==> src/rtl/trigger_pkg.sv <==
`default_nettype none
// ============================================================================
// Module      : trigger_pkg
// Description : Shared constants for the multi-stage sequential trigger.
//               - Bit positions of the fields in the stage config word.
//               - FSM state encoding.
//               - Sizing of the stage index.
// Revision    : 1.0 - initial release
// ============================================================================
package trigger_pkg;

    // Stage config word field positions
    localparam int CFG_DLY_LSB   = 0;
    localparam int CFG_LVL_LSB   = 16;
    localparam int CFG_START_BIT = 27;
    localparam int CFG_EDGE_BIT  = 28;
    localparam int CFG_EN_BIT    = 31;

    // The config stage index is 3 bits wide, so at most 8 stages exist.
    // Arrays indexed by a stage number are sized to STG_MAX so that any
    // 3-bit index is in range.
    localparam int STG_MAX = 8;
    localparam int STG_IW  = 3;

    // FSM state encoding
    localparam logic [1:0] ST_IDLE  = 2'd0;
    localparam logic [1:0] ST_ARMED = 2'd1;
    localparam logic [1:0] ST_DELAY = 2'd2;
    localparam logic [1:0] ST_FIRED = 2'd3;

endpackage
`default_nettype wire

==> src/rtl/trigger_stage.sv <==
`default_nettype none
// ============================================================================
// Module      : trigger_stage
// Description : One trigger stage.
//               - Holds the stage's mask, value and config registers.
//               - Produces an unqualified match bit for the sample presented.
//               - With TRIGGER_SEQ_EDGE_EN defined, a stage whose edge bit is
//                 set also requires that the previous accepted sample did NOT
//                 match under the same mask/value.
// Ports       : clk, rst (async, active-low)
//               cfg_stg/cfg_wr_*/cfg_data : configuration write interface
//               sample      : current input sample
//               prev_sample : previous accepted sample (edge build only)
//               level       : current sequencer level
//               match       : stage matches (not yet qualified by handshake)
//               delay/start : config fields used by the sequencer
// Revision    : 1.0 - initial release
// ============================================================================
module trigger_stage
    import trigger_pkg::*;
#(
    parameter int SDW = 32,
    parameter int DLW = 16,
    parameter int LVW = 2,
    parameter int IDX = 0
)(
    input  logic              clk,
    input  logic              rst,
    input  logic [2:0]        cfg_stg,
    input  logic              cfg_wr_mask,
    input  logic              cfg_wr_val,
    input  logic              cfg_wr_cfg,
    input  logic [31:0]       cfg_data,
    input  logic [SDW-1:0]    sample,
`ifdef TRIGGER_SEQ_EDGE_EN
    input  logic [SDW-1:0]    prev_sample,
`endif
    input  logic [LVW-1:0]    level,
    output logic              match,
    output logic [DLW-1:0]    delay,
    output logic              start
);

    logic [SDW-1:0] cfg_sdw;
    logic [SDW-1:0] mask;
    logic [SDW-1:0] value;
    logic [LVW-1:0] stg_level;
    logic           enable;
    logic           sel;
    logic           hit_cur;
    logic           unused_cfg;

    // Only some config-word bits are stored; the rest are reserved.
    assign unused_cfg = ^cfg_data;

    // Samples wider than the config bus are zero-extended on write.
    if (SDW <= 32) begin : g_cfg_narrow
        assign cfg_sdw = cfg_data[SDW-1:0];
    end else begin : g_cfg_wide
        assign cfg_sdw = {{(SDW-32){1'b0}}, cfg_data};
    end

    assign sel = (cfg_stg == 3'(IDX));

`ifdef TRIGGER_SEQ_EDGE_EN
    logic edge_en;
    logic hit_prev;
`endif

    always_ff @(posedge clk or negedge rst) begin
        if (!rst) begin
            mask      <= '0;
            value     <= '0;
            delay     <= '0;
            stg_level <= '0;
            start     <= 1'b0;
            enable    <= 1'b0;
`ifdef TRIGGER_SEQ_EDGE_EN
            edge_en   <= 1'b0;
`endif
        end else begin
            if (sel && cfg_wr_mask) begin
                mask <= cfg_sdw;
            end
            if (sel && cfg_wr_val) begin
                value <= cfg_sdw;
            end
            if (sel && cfg_wr_cfg) begin
                delay     <= cfg_data[CFG_DLY_LSB +: DLW];
                stg_level <= cfg_data[CFG_LVL_LSB +: LVW];
                start     <= cfg_data[CFG_START_BIT];
                enable    <= cfg_data[CFG_EN_BIT];
`ifdef TRIGGER_SEQ_EDGE_EN
                edge_en   <= cfg_data[CFG_EDGE_BIT];
`endif
            end
        end
    end

    assign hit_cur = (((sample ^ value) & mask) == '0);

`ifdef TRIGGER_SEQ_EDGE_EN
    assign hit_prev = (((prev_sample ^ value) & mask) == '0);
    assign match    = enable && (stg_level == level) && hit_cur
                      && !(edge_en && hit_prev);
`else
    assign match    = enable && (stg_level == level) && hit_cur;
`endif

endmodule
`default_nettype wire

==> src/rtl/trigger_seq.sv <==
`default_nettype none
// ============================================================================
// Module      : trigger_seq
// Description : Parametrised multi-stage sequential trigger on a sample
//               stream. Forwards samples through a one-deep output register
//               and tags the sample on which the trigger fires.
//               Optional feature macro: TRIGGER_SEQ_EDGE_EN (edge-qualified
//               stage matching using the previous accepted sample).
// Ports       : clk, rst (async, active-low)
//               cfg_*      : stage configuration writes
//               ctl_arm    : clear level/delay and enter ARMED
//               ctl_clr    : return to IDLE
//               sti_*      : input stream (AXI-stream style)
//               sto_*      : output stream, sto_trigger marks firing sample
//               run        : one-cycle pulse when the trigger fires
//               sts_level  : current level
//               sts_armed  : state is ARMED or DELAY
// Revision    : 1.0 - initial release
// ============================================================================
module trigger_seq
    import trigger_pkg::*;
#(
    parameter int SDW = 32,
    parameter int STN = 4,
    parameter int DLW = 16,
    parameter int LVW = 2
)(
    input  logic              clk,
    input  logic              rst,
    input  logic [2:0]        cfg_stg,
    input  logic              cfg_wr_mask,
    input  logic              cfg_wr_val,
    input  logic              cfg_wr_cfg,
    input  logic [31:0]       cfg_data,
    input  logic              ctl_arm,
    input  logic              ctl_clr,
    output logic              sti_tready,
    input  logic              sti_tvalid,
    input  logic              sti_tlast,
    input  logic [SDW-1:0]    sti_tdata,
    input  logic              sto_tready,
    output logic              sto_tvalid,
    output logic              sto_tlast,
    output logic              sto_trigger,
    output logic [SDW-1:0]    sto_tdata,
    output logic              run,
    output logic [LVW-1:0]    sts_level,
    output logic              sts_armed
);

    logic                 hs;
    logic [STG_MAX-1:0]   stg_match;
    logic [DLW-1:0]       stg_delay [STG_MAX];
    logic [STG_MAX-1:0]   stg_start;
    logic [STG_IW-1:0]    pe_idx;
    logic                 any_match;

    logic [1:0]           state;
    logic [1:0]           state_nxt;
    logic [LVW-1:0]       level;
    logic [LVW-1:0]       level_nxt;
    logic [DLW-1:0]       dly_cnt;
    logic [DLW-1:0]       dly_cnt_nxt;
    logic [STG_IW-1:0]    win;
    logic [STG_IW-1:0]    win_nxt;
    logic                 expire;
    logic [STG_IW-1:0]    exp_idx;
    logic                 fire;

    assign sti_tready = !sto_tvalid || sto_tready;
    assign hs         = sti_tvalid && sti_tready;

`ifdef TRIGGER_SEQ_EDGE_EN
    // Previous accepted sample, tracked in every state.
    logic [SDW-1:0] prev_sample;

    always_ff @(posedge clk or negedge rst) begin
        if (!rst) begin
            prev_sample <= '0;
        end else if (hs) begin
            prev_sample <= sti_tdata;
        end
    end
`endif

    // ------------------------------------------------------------------
    // Stages; unused slots up to STG_MAX read as never-matching.
    // ------------------------------------------------------------------
    for (genvar i = 0; i < STG_MAX; i++) begin : g_stage
        if (i < STN) begin : g_inst
            trigger_stage #(
                .SDW (SDW),
                .DLW (DLW),
                .LVW (LVW),
                .IDX (i)
            ) u_stage (
                .clk         (clk),
                .rst         (rst),
                .cfg_stg     (cfg_stg),
                .cfg_wr_mask (cfg_wr_mask),
                .cfg_wr_val  (cfg_wr_val),
                .cfg_wr_cfg  (cfg_wr_cfg),
                .cfg_data    (cfg_data),
                .sample      (sti_tdata),
`ifdef TRIGGER_SEQ_EDGE_EN
                .prev_sample (prev_sample),
`endif
                .level       (level),
                .match       (stg_match[i]),
                .delay       (stg_delay[i]),
                .start       (stg_start[i])
            );
        end else begin : g_pad
            assign stg_match[i] = 1'b0;
            assign stg_delay[i] = '0;
            assign stg_start[i] = 1'b0;
        end
    end

    // Lowest-index matching stage wins.
    always_comb begin
        pe_idx = '0;
        for (int i = STG_MAX - 1; i >= 0; i--) begin
            if (stg_match[i]) begin
                pe_idx = STG_IW'(i);
            end
        end
    end

    assign any_match = |stg_match;

    // ------------------------------------------------------------------
    // FSM: state register
    // ------------------------------------------------------------------
    always_ff @(posedge clk or negedge rst) begin
        if (!rst) begin
            state   <= ST_IDLE;
            level   <= '0;
            dly_cnt <= '0;
            win     <= '0;
        end else begin
            state   <= state_nxt;
            level   <= level_nxt;
            dly_cnt <= dly_cnt_nxt;
            win     <= win_nxt;
        end
    end

    // ------------------------------------------------------------------
    // FSM: next-state logic. ctl_clr beats ctl_arm beats match/expiry.
    // ------------------------------------------------------------------
    always_comb begin
        state_nxt   = state;
        level_nxt   = level;
        dly_cnt_nxt = dly_cnt;
        win_nxt     = win;
        expire      = 1'b0;
        exp_idx     = win;
        fire        = 1'b0;

        if (ctl_clr) begin
            state_nxt = ST_IDLE;
        end else if (ctl_arm) begin
            state_nxt   = ST_ARMED;
            level_nxt   = '0;
            dly_cnt_nxt = '0;
        end else begin
            case (state)
                ST_ARMED: begin
                    if (hs && any_match) begin
                        win_nxt     = pe_idx;
                        dly_cnt_nxt = stg_delay[pe_idx];
                        if (stg_delay[pe_idx] == '0) begin
                            // Zero delay: expiry acts on this same sample.
                            expire  = 1'b1;
                            exp_idx = pe_idx;
                        end else begin
                            state_nxt = ST_DELAY;
                        end
                    end
                end
                ST_DELAY: begin
                    // Counts accepted samples, not clock cycles.
                    if (hs) begin
                        if (dly_cnt <= DLW'(1)) begin
                            dly_cnt_nxt = '0;
                            expire      = 1'b1;
                        end else begin
                            dly_cnt_nxt = dly_cnt - DLW'(1);
                        end
                    end
                end
                default: begin
                end
            endcase

            if (expire) begin
                if (stg_start[exp_idx]) begin
                    fire      = 1'b1;
                    state_nxt = ST_FIRED;
                end else begin
                    state_nxt = ST_ARMED;
                    if (level != {LVW{1'b1}}) begin
                        level_nxt = level + LVW'(1);
                    end
                end
            end
        end
    end

    // ------------------------------------------------------------------
    // FSM: outputs
    // ------------------------------------------------------------------
    always_comb begin
        sts_armed = (state == ST_ARMED) || (state == ST_DELAY);
        sts_level = level;
    end

    // ------------------------------------------------------------------
    // Stream register. fire only occurs on a handshake, so the trigger
    // tag always lands with the sample that caused it.
    // ------------------------------------------------------------------
    always_ff @(posedge clk or negedge rst) begin
        if (!rst) begin
            sto_tvalid  <= 1'b0;
            sto_tlast   <= 1'b0;
            sto_trigger <= 1'b0;
            sto_tdata   <= '0;
            run         <= 1'b0;
        end else begin
            run <= fire;
            if (sti_tready) begin
                sto_tvalid  <= sti_tvalid;
                sto_tdata   <= sti_tdata;
                sto_tlast   <= sti_tlast;
                sto_trigger <= fire;
            end
        end
    end

endmodule
`default_nettype wire

==> config.mk <==
export PLATFORM = ihp-sg13g2
export DESIGN_NAME = trigger_seq
export DESIGN_NICKNAME = d
export VERILOG_FILES = /design/src/rtl/trigger_pkg.sv /design/src/rtl/trigger_stage.sv /design/src/rtl/trigger_seq.sv
export SDC_FILE = /design/constraint.sdc
export NUM_CORES = 1
export LEC_CHECK = 0
export BUFFER_PORTS_ARGS = -buffer_cell sg13g2_buf_2
export CAP_MARGIN = 10
export CORE_UTILIZATION = 45
export CTS_CLUSTER_DIAMETER = 100
export DETAILED_ROUTE_END_ITERATION = 8
export PLACE_DENSITY = 0.65
export SETUP_SLACK_MARGIN = 0.1
export SYNTH_ARGS = -nofsm -noshare
export SYNTH_HDL_FRONTEND = slang
export SYNTH_HIERARCHICAL = 1
export SYNTH_SLANG_ARGS = --single-unit
==> constraint.sdc <==
create_clock -name clk -period 2.43 [get_ports clk]
set_input_delay 0.243 -clock clk [delete_from_list [all_inputs] [get_ports clk]]
set_output_delay 0.243 -clock clk [all_outputs]
set_load 0.1 [all_outputs]
==> impl_metrics.ini <==
[grt]
grt_pass1_vias = 13800
grt_first_pass_wirelength_um = 103000
grt.total_usage_pct = 9.39
antenna_found_initial = 0
grt_max_degree = 9
grt_overflow = 0

[timing]
hold_viol_final = 0
min_period_over_period_pct = 116
timing.slew.headroom_pct = 80.0
setup_violations = 6
slew_viol_final = 0
fmax_mhz = 356
drv_fanout = 0
finClkSkew_ns = 0.0183
grt_setup_unrepaired = true
tightest_slew_ns = 0.500
setup_ws_ns = -0.383
fin_crit_ns = 2.81

[logic_synthesis]
yosysSeqAreaShare_pct = 58.0
synthDistinctLibCells = 31
synthMuxAreaShare_pct = 20.3
syn_nets = 1488
synth-xor-area-share_pct = 6.19
syn_area_per_cell_sq_um = 23.6
yosys.area_share.simple_pct = 5.59
syn_inst = 1411
yosysTopAreaCellShare_pct = 58.0
yosys_warnings = 7
synth_area_leaders = dfrbpq_1 58%, mux2_1 20%, xor2_1 6.1%
synth_comb_area_leader = multiplexers
ys_ff_latch = 394
synth_compound_area_share_pct = 5.64
syn_area_sq_mm = 0.0333
synth_area_leader_cell = dfrbpq_1

[critical_path]
worstReg2RegEnd = sts_level[1]
required_ns = 2.64
timing.rr.start = g_stage[2].g_inst.u_stage/value[19]
worstPathArrival_ns = 3.02
end_kind = register
ff2ff_path_depth = 17
path_max_fanout = 5
start_kind = register
critPathKind = register to register
r2r_slack_ns = -0.38

[hold_path]
hold_start = ctl_clr
min_to = state[0]
hold_depth = 2
min_path_type = primary input to register

[floorplanning]
taps = 0
die_area_sq_mm = 0.0942
die_h_um = 307
num_rows = 71
dieWidth_um = 307
ios = 117
coreArea_sq_mm = 0.0729
initial_core_util_pct = 45.7

[placed_design]
gp_congestion = 0.509
dpl-instance-area_sq_mm = 0.0367
numPortBuffers = 116
dp_cells = 1894
hpwl_um = 52000

[detailed_routing]
vias_per_cell = 6.52
ant_nets = 0
wirelength_um = 68200
vias = 13000
drt_pass1_iterations = 5
drc = 0
drt_iter0_markers = 699
wl_per_cell_um = 34.3

[outcome]
status = finished with violations
violations = setup timing

[clock_network]
cts.sinks = 394
clock_latency_ns = 0.36
clkTransAtPathRegs_ns = 0.03
tritoncts = done
cts_buffers = 60
h-tree-depth = 3
cts_buffer_depth = 3
cts_root_buf = buf_8

[layout]
syn2layout_area_growth_pct = 19.7
stdcell_count = 1991
fin_util_pct = 54.6
final_area_sq_mm = 0.0398
drive_gt1_share_pct = 14.1
fin_nets = 2061
diodes = 0

[job]
cap_violations = 0

[pwr]
leakage_nw = 2370
power_density_mw_per_mm2 = 478
vdd_ir_drop_max_v = 0.00840
critical path, stage by stage (launching register included):
cell,delay [ns]
dfrbpq_2,0.18
xor2_1,0.10
a22oi_1,0.28
and4_1,0.23
nand3_1,0.11
nor4_2,0.21
buf_8,0.13
nor2b_2,0.11
a221oi_1,0.14
o21ai_1,0.17
buf_1,0.12
nand2_2,0.06
nor4_2,0.22
a22oi_1,0.14
nor3_2,0.12
mux2_2,0.15
nand3_1,0.09
a22oi_1,0.10
timing repair:
item / 4_1_cts / 5_1_grt
pin swaps: 24 / 27
hold buffers: 0 / 0
hold endpoints to repair: 0 / 0
resized for setup: 13 / 13
endpoints found under the setup margin: 22 / 24
setup buffers: 18 / 10
registers in the layout, summed over array words and instances, names as in the netlist, 2 cells and up:
signal,cells
dly_cnt,16
g_stage.g_inst.u_stage/mask,128
win,2
g_stage.g_inst.u_stage/value,128
g_stage.g_inst.u_stage/stg_level,8
g_stage.g_inst.u_stage/enable,4
sts_level,2
sto_tdata,32
g_stage.g_inst.u_stage/delay,64
g_stage.g_inst.u_stage/start,4
state,2
power breakdown:
| group | total, mW | switching (mW) | internal [mW] |
|---|---|---|---|
| Sequential | 10.8 | 0.470 | 10.3 |
| Combinational | 2.55 | 1.23 | 1.32 |
| Clock | 5.70 | 1.96 | 3.74 |
| Total | 19.0 | 3.66 | 15.4 |
cells in the mapped netlist, drive strengths merged:
| master | count |
|---|---|
| dfrbpq | 394 |
| mux2 | 372 |
| xor2 | 139 |
| a22oi | 91 |
| inv | 73 |
| buf | 64 |
| o21ai | 47 |
| nand2 | 35 |
| nor2 | 31 |
| nor2b | 20 |
| nand2b | 18 |
| nand4 | 18 |
| a221oi | 17 |
| nor3 | 15 |
| nor4 | 15 |
| a21oi | 14 |
| nand3 | 12 |
| and2 | 10 |
| a21o | 7 |
| and4 | 6 |
| and3 | 3 |
| or2 | 3 |
| or4 | 3 |
| xnor2 | 3 |
| nand3b | 1 |
stage by stage:
step / hold WS, ns / setup TNS (ns) / worst slack (ns) / total power [mW]
finish: 0.0412 / -2.02 / -0.383 / 19.0
global route: 0.0114 / -4.51 / -0.570 / 19.6
CTS: 0.00821 / -1.71 / -0.329 / 19.1
detailed placement: 0.287 / -5.29 / -0.601 / 13.3
global placement: 0.273 / -3.36 / -0.476 / 13.3
floorplan: 0.263 / -0.0525 / -0.0243 / 12.2
layer usage:
metal | wire (um) | part of all wire, % | vias up | global-route usage [%]
Metal5 | 0 | 0 | - | 0
Metal4 | 1650 | 2.4 | 0 | 0.0721
Metal3 | 31500 | 46 | 269 | 15.5
Metal2 | 35100 | 51 | 6232 | 22.6
Metal1 | - | - | 6484 | -
layout by cell type (no fill, tap or decap), types with 5 or more instances in the layout:
master,count
buf_1,400
dfrbpq_1,390
mux2_1,371
buf_2,159
xor2_1,139
a22oi_1,91
inv_1,73
buf_16,57
o21ai_1,47
nor2_1,29
nand2_1,28
nand2b_1,18
nand4_1,18
nor2b_1,17
a221oi_1,17
buf_8,17
nand3_1,12
a21oi_1,11
buf_4,11
nor4_2,10
and2_1,10
nor3_1,8
a21o_1,7
nor3_2,7
nand2_2,7
and4_1,6
nor4_1,5
layout make-up:
class | count | area, sq um
Sequential cell | 394 | 19300
Inverter | 73 | 397
Timing Repair Buffer | 575 | 4620
Multi-Input combinational cell | 880 | 12600
Fill cell | 3759 | 33100
Clock buffer | 69 | 2870
worst max-delay path by stage:
stage / startpoint / to / slack (ns)
3_5_place_dp: sti_tdata[19] / sts_level[1] / -0.60
4_1_cts: g_stage[1].g_inst.u_stage/value[20] / state[1] / -0.33
5_1_grt: g_stage[2].g_inst.u_stage/value[19] / sts_level[0] / -0.57
6_report: g_stage[2].g_inst.u_stage/value[19] / sts_level[1] / -0.38
2_1_floorplan: sts_level[0] / state[1] / -0.02
3_3_place_gp: sti_tdata[30] / sts_level[0] / -0.48
logic make-up (layout without fill, tap and decap cells):
logic type             after synthesis  after routing
AO/OA/AOI/OAI                      176            176
XOR/XNOR                           142            142
buffers and inverters              137            717
flip-flops                         394            394
multiplexers                       372            372
AND/OR/NAND/NOR                    190            190
Note: power is estimated with default switching activity, not from simulation.
